`config.mk`:
```
export PLATFORM = ihp-sg13g2
export DESIGN_NAME = comp_conv_pipe
export DESIGN_NICKNAME = d
export VERILOG_FILES = /design/src/rtl/comp_conv_pipe.sv
export SDC_FILE = /design/constraint.sdc
export NUM_CORES = 1
export LEC_CHECK = 0
export ABC_AREA = 0
export BUFFER_PORTS_ARGS = -buffer_cell sg13g2_buf_2
export CAP_MARGIN = 15
export CORE_MARGIN = 22
export CORE_UTILIZATION = 56
export CTS_CLUSTER_DIAMETER = 80
export CTS_CLUSTER_SIZE = 5
export DETAILED_ROUTE_END_ITERATION = 16
export PLACE_DENSITY = 0.92
export SKIP_CTS_REPAIR_TIMING = 1
export SLEW_MARGIN = 20
export SYNTH_ARGS = -nofsm -noshare
export SYNTH_HDL_FRONTEND = slang
export SYNTH_SLANG_ARGS = --single-unit
```
`constraint.sdc`:
```
create_clock -name clk -period 1.2 [get_ports clk]
set_input_delay 0 -clock clk [delete_from_list [all_inputs] [get_ports clk]]
set_output_delay 0 -clock clk [all_outputs]
set_load 0.1 [all_outputs]
```
`src/rtl/comp_conv_pipe.sv`:
```
// comp_conv_pipe: two-stage valid/ready sign-magnitude <-> complement converter with edge-case counters
module comp_conv_pipe #(
  parameter int WIDTH = 8,
  parameter int CNT_W = 16
) (
  input  logic             clk,
  input  logic             rst,
  input  logic             in_valid,
  output logic             in_ready,
  input  logic [WIDTH-1:0] in_data,
  input  logic [1:0]       in_mode,
  output logic             out_valid,
  input  logic             out_ready,
  output logic [WIDTH-1:0] out_data,
  output logic             out_ovf,
  output logic             out_nzero,
  output logic [CNT_W-1:0] ovf_cnt,
  output logic [CNT_W-1:0] nzero_cnt,
  input  logic             cnt_clr
);
  localparam int M = WIDTH - 1;
  logic             s1_valid, s2_valid, s1_en, s2_en, fire;
  logic             s1_sign, s1_zero, ovf, nzero;
  logic [1:0]       s1_mode;
  logic [WIDTH-1:0] s1_data, inc, res;
  logic [M-1:0]     s1_inv;
  assign s2_en     = !s2_valid || out_ready;
  assign s1_en     = !s1_valid || s2_en;
  assign in_ready  = s1_en;
  assign out_valid = s2_valid;
  assign fire      = s2_valid && out_ready;
  // {1,~m}+1 is both the two's negation of the magnitude and the low bits of -in_data
  always_comb begin
    inc   = {1'b1, s1_inv} + WIDTH'(1);
    nzero = s1_sign && s1_zero && !s1_mode[1];
    ovf   = s1_sign && s1_zero && s1_mode == 2'b10;
    res   = (!s1_sign || s1_mode == 2'b11) ? s1_data :
            s1_mode == 2'b00 ? {1'b1, s1_inv} :
            s1_mode == 2'b01 ? inc :
            ovf ? '1 : {1'b1, inc[M-1:0]};
  end
  always_ff @(posedge clk) begin
    if (rst) begin
      s1_valid  <= 1'b0;
      s1_data   <= '0;
      s1_mode   <= '0;
      s1_sign   <= 1'b0;
      s1_inv    <= '0;
      s1_zero   <= 1'b0;
      s2_valid  <= 1'b0;
      out_data  <= '0;
      out_ovf   <= 1'b0;
      out_nzero <= 1'b0;
      ovf_cnt   <= '0;
      nzero_cnt <= '0;
    end else begin
      if (s1_en) begin
        s1_valid <= in_valid;
        s1_data  <= in_data;
        s1_mode  <= in_mode;
        s1_sign  <= in_data[WIDTH-1];
        s1_inv   <= ~in_data[M-1:0];
        s1_zero  <= in_data[M-1:0] == '0;
      end
      if (s2_en) begin
        s2_valid  <= s1_valid;
        out_data  <= res;
        out_ovf   <= ovf;
        out_nzero <= nzero;
      end
      if (cnt_clr) ovf_cnt <= '0;
      else if (fire && out_ovf && ovf_cnt != '1) ovf_cnt <= ovf_cnt + CNT_W'(1);
      if (cnt_clr) nzero_cnt <= '0;
      else if (fire && out_nzero && nzero_cnt != '1) nzero_cnt <= nzero_cnt + CNT_W'(1);
    end
  end
endmodule

```
Yosys cells after proc, flatten, opt, wreduce, memory -nomap -nowiden. Index checks and enable logic that the tools add are counted.

Muxes and demuxes: 4. Reduce and logical (&&, ||, !) cells: 18. Eq/ne operators: 5. Bitwise gates (word level): 1. Add/sub/neg operators: 3.

Operators with widths (count): 16-bit by 1-bit adder with 16-bit output (second input constant) (2); 16-bit != test (second input constant) (2); 8-bit two-way mux (3); 8-bit by 1-bit adder with 8-bit output (second input constant) (1); 1-bit logical AND (8); 7-bit logical NOT (1); 7-bit two-way mux (1); 7-bit NOT (1); 2-bit equality test (second input constant) (2); 1-bit logical NOT (4); 1-bit logical OR (3); 2-bit by 1-bit equality test with 1-bit output (second input constant) (1); 2-bit logical NOT (1); 2-bit OR reduction (1).

Bits of input ports: 15. Register bits: 63. Output and inout bits: 44. Logic and storage cells: 43.

Logic depth before layout (Yosys ltp). Gate-level depths: netlist (run 1).

Depth in word-level cells: 6. Mapped depth: 7. Mapped depth without buffers: 6.

Least setup slack after synthesis (run 1). No wires, ideal clock.

Kind: reg2reg. From: reg s2_valid (netlist: out_valid). To: reg s1_inv[0]. Period minus slack after synthesis: 1.558 ns. Arrival: 1.434 ns. Buffers on the path: 1. Data required time: 1.076 ns. Setup time: 0.124 ns. Slack: -0.358 ns. Cell stages (with the launch flop): 7. Path through: dfrbpq_1 > nand2b_1 > nor2_1 > inv_1 > buf_1 > o21ai_1 > nor2_1.

Cells in the longest elaborated chain, start to end: 3.

Ends and longest elaborated chain: start, declared (line 22) `logic s1_valid, s2_valid, s1_en, s2_en, fire;`; start signal, assigned (line 66) `s2_valid <= s1_valid;`; 1-bit logical NOT (line 27) `assign s2_en = !s2_valid || out_ready;`; 1-bit logical OR (line 27); 1-bit logical OR (line 28) `assign s1_en = !s1_valid || s2_en;`; named net in_ready (line 9) `output logic in_ready,`; end signal, assigned (line 62) `s1_inv <= ~in_data[M-1:0];`; end, declared (line 26) `logic [M-1:0] s1_inv;`.

The timed path passes the listed nets, and every way through them passes these cells. A chain may end at the register's enable or synchronous reset.

Final worst setup path (run 1).
From: reg nzero_cnt[5]. To: reg nzero_cnt[14].

Cells in the longest elaborated chain, start to end: 2. Elaborated cells on any way between the ends: 3. Those cells by class: 1 x add/sub; 1 x eq/ne; 1 x reduce/logical.

Ends and longest elaborated chain: start, declared (line 18) `output logic [CNT_W-1:0] nzero_cnt,`; start signal, assigned (line 74) `else if (fire && out_nzero && nzero_cnt != '1) nzero_cnt <= nzero_cnt + CNT_W'(1);`; parallel branches: the longest is 2 deep, another holds 16-bit by 1-bit adder with 16-bit output.

Several ways; the timed one is not identified.

==> results of run 1 <==
[stage by stage]
step	area, sq um	hold slack, ns
2_1_floorplan	6210	0.103
3_3_place_gp	6800	0.170
3_5_place_dp	6800	0.172
4_1_cts	7260	-0.180
5_1_grt	7600	0.0358
6_report	7600	0.0161
[how the worst min path moves through the flow]
stage               startpoint                       to  depth (start not counted)  slack, ns
finish               out_ready  ovf_cnt[0]$_SDFFE_PP0P_                          4       0.02
global route         out_ready  ovf_cnt[0]$_SDFFE_PP0P_                          4       0.04
CTS                   in_valid    s1_valid$_SDFFE_PP0P_                          3      -0.18
detailed placement    in_valid    s1_valid$_SDFFE_PP0P_                          3       0.17
global placement      in_valid    s1_valid$_SDFFE_PP0P_                          3       0.17
floorplan             in_valid    s1_valid$_SDFFE_PP0P_                          2       0.10
[per-layer routing]
layer   routed length (um)  up-vias
Metal2                6530     1299
Metal3                4300       95
Metal5                   0        -
Metal1                   -     1544
Metal4                 497        0
[power by group through the flow]
stage	combinational [uW]	sequential (uW)	clock (uW)
3_5_place_dp	239	2910	0
5_1_grt	298	2890	1800
3_3_place_gp	233	2910	0
6_report	274	2880	1680
2_1_floorplan	106	2970	0
4_1_cts	240	2880	1700
[sequential cells by signal (all words and copies together), names as in the netlist]
signal / cells
s1_inv: 7
out_ovf: 1
s1_sign: 1
out_valid: 1
nzero_cnt: 16
s1_data: 7
out_nzero: 1
ovf_cnt: 16
s1_zero: 1
s1_valid: 1
s1_mode: 2
out_data: 8
[worst reg2reg max path, delay by kind of cell, from the launching register on]
| kind | cells | stage delay (ns) |
|---|---|---|
| flip-flops | 1 | 0.22 |
| AO/OA/AOI/OAI | 1 | 0.07 |
| AND/OR/NAND/NOR | 4 | 0.79 |
[layout by cell type (no fill, tap or decap), types with 23 or more instances in the layout]
cell	instances
a21oi_1	29
tiehi	62
nor2_1	51
buf_1	41
nor3_1	23
buf_2	58
dfrbpq_1	27
nand2_1	37
dfrbpq_2	35
o21ai_1	26
[logic make-up (layout without fill, tap and decap cells)]
family / Yosys count / count (layout) / share of synthesized area (%)
simple gates: 174 / 174 / 27.7
other cells: 1 / 62 / 0.127
flops: 62 / 62 / 53.3
compound gates: 60 / 60 / 9.68
xor+xnor: 22 / 22 / 5.61
buf+inv: 30 / 149 / 3.57
[layout make-up]
type / instances / area share [%]
clock buffers: 25 / 5.92
clock inverters: 2 / 0.143
inverters: 17 / 1.22
multi-input cells: 256 / 32.8
flip-flops and latches: 62 / 40.8
tie cells: 62 / 5.92
repair buffers: 105 / 13.2
==> flow_summary.yaml, run 1 <==
route:
  viasPerCell: 5.55
  first_pass_iters: 4
  first_iter_violations: 231
  ant_nets: 0
  wl_um: 11300
  vias: 2938
  drc: 0
  wl_per_cell_um: 21.4
global_route:
  grt_max_degree: 17
  use_metal2_pct: 20.6
  grt_overflow: 0
  use_metal4_pct: 0
  grt_pass1_vias: 2703
  use_metal3_pct: 9.64
  top_usage_layer: "Metal2"
  antenna_found_initial: 0
  grt_usage_pct: 7.21
  grt_pass1_wl_um: 16900
power:
  swShare_pct: 16.6
  clkPwrFrac_pct: 34.7
  comb_power_share_pct: 5.7
  intPower_uw: 4030
  ir_drop_mv: 8.46
  total_power_uw: 4840
  power_frac_seq_pct: 59.6
  power_leakage_uw: 0.192
  p_per_area_nw_per_um2: 637
  switchingPower_uw: 805
clocking:
  cts.sinks: 62
  cts_tree: "done"
  cts-root-buf: "buf_4"
  h-tree-depth: 4
  cts_max_path_buffers: 2
  cts_buffers: 17
  clk_pin_slew_worst_paths_ns: 0.03
  insertion_delay_ns: 0.34
critical_path:
  cp-startpoint: "nzero_cnt[5]$_SDFFE_PP0P_"
  r2r-start: "nzero_cnt[5]$_SDFFE_PP0P_"
  ff2ff_setup_slack_ns: 0.01
  critPathLaunchType: "flip-flop"
  worst-path-buf-inv: 0
  crit_path_end: "nzero_cnt[14]$_SDFFE_PP0P_"
  slowest_stage: "nor4_2"
  cp-end-kind: "flip-flop"
  cp.depth: 5
  cp_max_fo: 7
  r2r-end: "nzero_cnt[14]$_SDFFE_PP0P_"
  crit_chain: "nand3_1, nor4_2, and4_2, a21oi_2, nor2b_1"
  crit_family: "simple AND/OR/NAND/NOR gates"
  r2r_cells: 5
  path_class: "flip-flop to flip-flop"
  cp_slowest_stage_delay_ns: 0.29
  cp.required_ns: 1.42
  cp_data_arrival_time_ns: 1.41
timing:
  drv_fanout: 1
  min_period_ns: 1.19
  fin_tns_setup_ns: 0
  finalHoldViolations: 0
  timing.fmax_mhz: 841
  period_share_pct: 99.1
  slew_violations: 0
  setup_viol: 0
  clock_skew_ns: 0.00778
  worst_slack_ns: 0.0103
  rsz0062_at_grt: "yes"
  relSlewSlack_pct: 84.9
  tightest_slew_ns: 0.379
synthesis:
  synthTopCellsByArea: "dfrbpq_1 53%, nor2_1 6.8%, a21oi_1 4.9%"
  synth_cell_types: 25
  ys.flop_type: "dfrbpq_1"
  syn_avg_cell_area_sq_um: 16.3
  ys_top_cells_by_count: "62 x dfrbpq_1, 53 x nor2_1, 37 x nand2_1"
  yosysTopAreaCell: "dfrbpq_1"
  synth_most_common_cell: "dfrbpq_1"
  synth_top_area_share_pct: 53.3
  seq_area_frac_synth_pct: 53.3
  syn_area_sq_um: 5700
  ys_ff_latch: 62
  yosysWarningCount: 1
  netlist_instances: 349
flow_run:
  drv_cap: 0
placement:
  gp_congestion: 0.539
  dpl.hpwl_um: 8320
  portBuffers: 58
  dp_slack_ns: 0.0530
  place_inst: 479
cells_and_area:
  finalNetCount: 536
  synthToLayoutAreaGrowth_pct: 33.3
  finish.utilization_pct: 77.0
  fillCellCount: 403
  drive_above_1_share_pct: 23.3
  multi_input_area_sq_um: 2490
  seq_area_sq_um: 3100
  diodes: 0
  stdcell_count: 529
outcome:
  outcome: "finished with violations"
  violations: "max-fanout violations"
floorplanning:
  die_area_sq_um: 21000
  core_area_sq_um: 9860
  dieWidth_um: 145
  die_y_um: 145
  io_pins: 59
  core.rowCount: 26
  tap_cells: 0
  initial_core_util_pct: 57.8
worst_hold_path:
  hold_path.class: "primary input to flip-flop"
Note: power is estimated with default switching activity, not from simulation.
==> run 2: changes to the inputs <==
--- a/config.mk
+++ b/config.mk
@@ -8,8 +8,10 @@
 export ABC_AREA = 0
 export BUFFER_PORTS_ARGS = -buffer_cell sg13g2_buf_2
 export CAP_MARGIN = 15
+export CELL_PAD_IN_SITES_DETAIL_PLACEMENT = 2
+export CELL_PAD_IN_SITES_GLOBAL_PLACEMENT = 2
 export CORE_MARGIN = 22
-export CORE_UTILIZATION = 56
+export CORE_UTILIZATION = 37
 export CTS_CLUSTER_DIAMETER = 80
 export CTS_CLUSTER_SIZE = 5
 export DETAILED_ROUTE_END_ITERATION = 16
==> flow_summary.yaml, run 2 (synthesis gave the netlist of run 1 again) <==
outcome:
  outcome: "finished with violations"
  violations: "negative hold slack, max-fanout violations, negative setup slack"
timing:
  holdWs_ns: -0.00608
  tightest_slew_ns: 0.370
  worst_slack_ns: -0.124
  relSlewSlack_pct: 85.3
  finalHoldViolations: 2
  rsz0062_at_grt: "yes"
  period_share_pct: 110
  clock_skew_ns: 0.00818
  timing.fmax_mhz: 755
  slew_violations: 0
  drv_fanout: 1
  fin_tns_setup_ns: -0.342
  min_period_ns: 1.32
  setup_viol: 9
clocking:
  h-tree-depth: 4
  cts.sinks: 62
  cts_max_path_buffers: 2
  cts-root-buf: "buf_4"
  insertion_delay_ns: 0.33
  cts_buffers: 17
  clk_pin_slew_worst_paths_ns: 0.03
  cts_tree: "done"
floorplanning:
  core.rowCount: 32
  initial_core_util_pct: 38.0
  tap_cells: 0
  io_pins: 59
  die_area_sq_um: 28300
  die_y_um: 168
  dieWidth_um: 168
  core_area_sq_um: 15000
cells_and_area:
  top_regs: "nzero_cnt x16, ovf_cnt x16, out_data x8"
  diodes: 0
  final_common_cell: "buf_2"
  finalNetCount: 550
  synthToLayoutAreaGrowth_pct: 36.2
  final_area_sq_um: 7760
  final_cell_mix: "63 x buf_2, 62 x tiehi, 51 x nor2_1"
  drive_above_1_share_pct: 24.7
  finish.utilization_pct: 51.8
route:
  first_iter_violations: 172
  wl_um: 15700
  first_pass_iters: 4
  viasPerCell: 5.64
  ant_nets: 0
  vias: 3063
  drc: 0
  wl_per_cell_um: 28.9
power:
  p_per_area_nw_per_um2: 630
  power_leakage_uw: 0.483
  ir_drop_mv: 9.64
global_route:
  grt_pass1_wl_um: 21600
  grt_overflow: 0
  grt_usage_pct: 6.75
  antenna_found_initial: 0
  grt_pass1_vias: 3093
  grt_max_degree: 17
flow_run:
  drv_cap: 0
worst_hold_path:
  hold_path.class: "primary input to flip-flop"
critical_path:
  cp_slowest_stage_delay_ns: 0.29
  slowest_stage: "nor4_2"
  cp-end-kind: "flip-flop"
  cp_data_arrival_time_ns: 1.51
  cp.required_ns: 1.39
  crit_chain: "nand3_1, nor4_2, buf_2, nand4_1, xor2_1, nor2_1"
  path_class: "flip-flop to flip-flop"
  cp_max_fo: 6
  critPathLaunchType: "flip-flop"
placement:
  gp_congestion: 0.511
  dpl.hpwl_um: 10300
  place_area_sq_um: 6830
  portBuffers: 58
-- run 2: per-stage QoR --
stage	power (uW)	setup slack, ns	std cells
after floorplan	3080	-0.0851	410
after global placement	3150	0.0255	481
after detailed placement	3160	-0.0272	481
after CTS	4880	-0.0740	508
after global routing	5060	-0.211	543
final	4890	-0.124	543
-- run 2: routing by layer --
| layer | wire length (um) | track usage [%] |
|---|---|---|
| Metal2 | 9920 | 19.3 |
| Metal3 | 5570 | 9.00 |
| Metal4 | 220 | 0 |
| Metal5 | 0 | 0 |
-- run 2: report_power, final --
| part | total [uW] | internal (uW) | switching, uW |
|---|---|---|---|
| logic | 288 | 90.6 | 197 |
| clock network | 1720 | 1080 | 636 |
| registers | 2880 | 2860 | 26.3 |
-- run 2: final cells by class --
cell class                 count  area, sq um
clock inverter                 2         10.9
clock buffer                  25          450
fill                         949         7220
tie                           62          450
multi-input combinational    256         2500
timing repair buffer         119         1150
sequential                    62         3100
inverter                      17         92.5
-- run 2: worst max-delay path, delay by kind of cell (launching register included) --
kind,cells,cell delay (ns)
DFF,1,0.21
xor gates and xnor gates,1,0.14
and+or+nand+nor,4,0.67
buffers and inverters,1,0.15
-- run 2: worst paths after layout --
kind                             start                         end  slack (ns)  depth (start not counted)
max          nzero_cnt[1]$_SDFFE_PP0P_  nzero_cnt[10]$_SDFFE_PP0P_       -0.12                          6
min                                rst    out_data[5]$_SDFFE_PP0P_      -0.006                          4
max reg2reg  nzero_cnt[1]$_SDFFE_PP0P_  nzero_cnt[10]$_SDFFE_PP0P_       -0.12                          6
min reg2reg   out_data[5]$_SDFFE_PP0P_    out_data[5]$_SDFFE_PP0P_        0.31                          2
==> run 3: changes to the inputs <==
--- a/config.mk
+++ b/config.mk
@@ -10,7 +10,6 @@
 export CAP_MARGIN = 15
 export CELL_PAD_IN_SITES_DETAIL_PLACEMENT = 2
 export CELL_PAD_IN_SITES_GLOBAL_PLACEMENT = 2
-export CORE_MARGIN = 22
 export CORE_UTILIZATION = 37
 export CTS_CLUSTER_DIAMETER = 80
 export CTS_CLUSTER_SIZE = 5
==> constraint.sdc (replaced) <==
create_clock -name clk -period 1.2 [get_ports clk]
set_input_delay 0 -clock clk [delete_from_list [all_inputs] [get_ports clk]]
set_output_delay 0 -clock clk [all_outputs]
set_load 0.05 [all_outputs]
==> flow_summary.yaml, run 3 (synthesis gave the netlist of run 1 again) <==
outcome:
  outcome: "finished with violations"
  violations: "max-fanout violations, negative setup slack"
route:
  viasPerCell: 5.50
  ant_nets: 0
  drc: 0
  wl_metal2_um: 9260
  metal4_length_um: 187
  metal3_wirelength_um: 5690
  vias: 3034
  wl_per_cell_um: 27.4
  first_iter_violations: 203
  first_pass_iters: 4
  wl_um: 15100
critical_path:
  cp.required_ns: 1.41
  ff2ff_setup_slack_ns: -0.006
  r2r-start: "ovf_cnt[8]$_SDFFE_PP0P_"
  cp_data_arrival_time_ns: 1.42
  cp-startpoint: "ovf_cnt[8]$_SDFFE_PP0P_"
  critPathLaunchType: "flip-flop"
  cp-end-kind: "flip-flop"
  cp_max_fo: 5
  path_class: "flip-flop to flip-flop"
flow_run:
  drv_cap: 0
placement:
  dp_slack_ns: 0.0138
  place_area_sq_um: 6880
  dpl.hpwl_um: 10400
  portBuffers: 58
  gp_congestion: 0.497
cells_and_area:
  top_regs: "nzero_cnt x16, ovf_cnt x16, out_data x8"
  final_common_cell: "buf_2"
  diodes: 0
  multi_input_area_sq_um: 2500
  drive_above_1_share_pct: 20.8
  finalNetCount: 554
  final_area_sq_um: 7740
  finish.utilization_pct: 51.9
  synthToLayoutAreaGrowth_pct: 35.9
  seq_area_sq_um: 3070
  fillCellCount: 960
  final_cell_mix: "64 x buf_2, 62 x tiehi, 58 x buf_1"
global_route:
  antenna_found_initial: 0
  grt_overflow: 0
  grt_max_degree: 17
  grt_pass1_vias: 3140
  grt_pass1_wl_um: 22400
  grt_usage_pct: 7.85
timing:
  tightest_slew_ns: 0.315
  min_period_ns: 1.21
  timing.fmax_mhz: 829
  rsz0062_at_grt: "yes"
  drv_fanout: 1
  worst_slack_ns: -0.00572
  clock_skew_ns: 0.00926
  relSlewSlack_pct: 87.4
  period_share_pct: 100
  slew_violations: 0
  finalHoldViolations: 0
  setup_viol: 1
worst_hold_path:
  hold_start: "out_ready"
  hold_path.class: "primary input to flip-flop"
clocking:
  cts_max_path_buffers: 2
  insertion_delay_ns: 0.34
  h-tree-depth: 4
  cts_buffers: 17
  cts.sinks: 62
  clk_pin_slew_worst_paths_ns: 0.03
  cts-root-buf: "buf_4"
  cts_tree: "done"
floorplanning:
  initial_core_util_pct: 38.2
  die_area_sq_um: 25300
  core.rowCount: 32
  tap_cells: 0
  io_pins: 59
  core_area_sq_um: 14900
  die_y_um: 159
  dieWidth_um: 159
power:
  power_leakage_uw: 0.475
  p_per_area_nw_per_um2: 633
  ir_drop_mv: 6.71
## run 3: metal layers
layer,GRT usage [%],vias to the layer above,part of all wire [%]
Metal2,22.2,1417,61
Metal4,0.213,0,1.2
Metal5,0,-,0
Metal3,10.5,35,38
Metal1,-,1582,-
## run 3: critical path, stage by stage, from the launching register on
cell and delay (ns):
dfrbpq_2 0.22, nand4_1 0.12, buf_2 0.14, nor4_2 0.13
buf_2 0.14, buf_1 0.10, nor3_2 0.04, xnor2_1 0.11
nor2_1 0.07
## run 3: worst paths after layout
kind / to / cells after the start
worst max-delay path: ovf_cnt[9]$_SDFFE_PP0P_ / 8
worst min-delay path: nzero_cnt[0]$_SDFFE_PP0P_ / 4
worst max register to register: ovf_cnt[9]$_SDFFE_PP0P_ / 8
worst min register to register: s1_data[2]$_SDFFE_PP0P_ / 2
## run 3: metrics by stage
step | instances | power (uW) | hold WS, ns | TNS [ns]
3_5_place_dp | 495 | 3120 | 0.170 | 0
3_3_place_gp | 495 | 3110 | 0.168 | 0
4_1_cts | 527 | 4900 | -0.192 | -0.0720
6_report | 552 | 4900 | 0.0353 | -0.00572
2_1_floorplan | 410 | 3040 | 0.103 | 0
5_1_grt | 552 | 5090 | 0.0277 | -0.249
## run 3: layout make-up
type	count	area share (%)
multi-input combinational	256	32.3
inverter	17	1.19
sequential	62	39.7
tie	62	5.81
timing repair buffer	123	14.6
clock buffer	30	6.28
clock inverter	2	0.141
## run 3: where the power goes
part	total (uW)	internal, uW	switching, uW
clock network	1770	1130	641
logic	244	87.7	157
registers	2880	2860	28.2
total	4900	4070	826
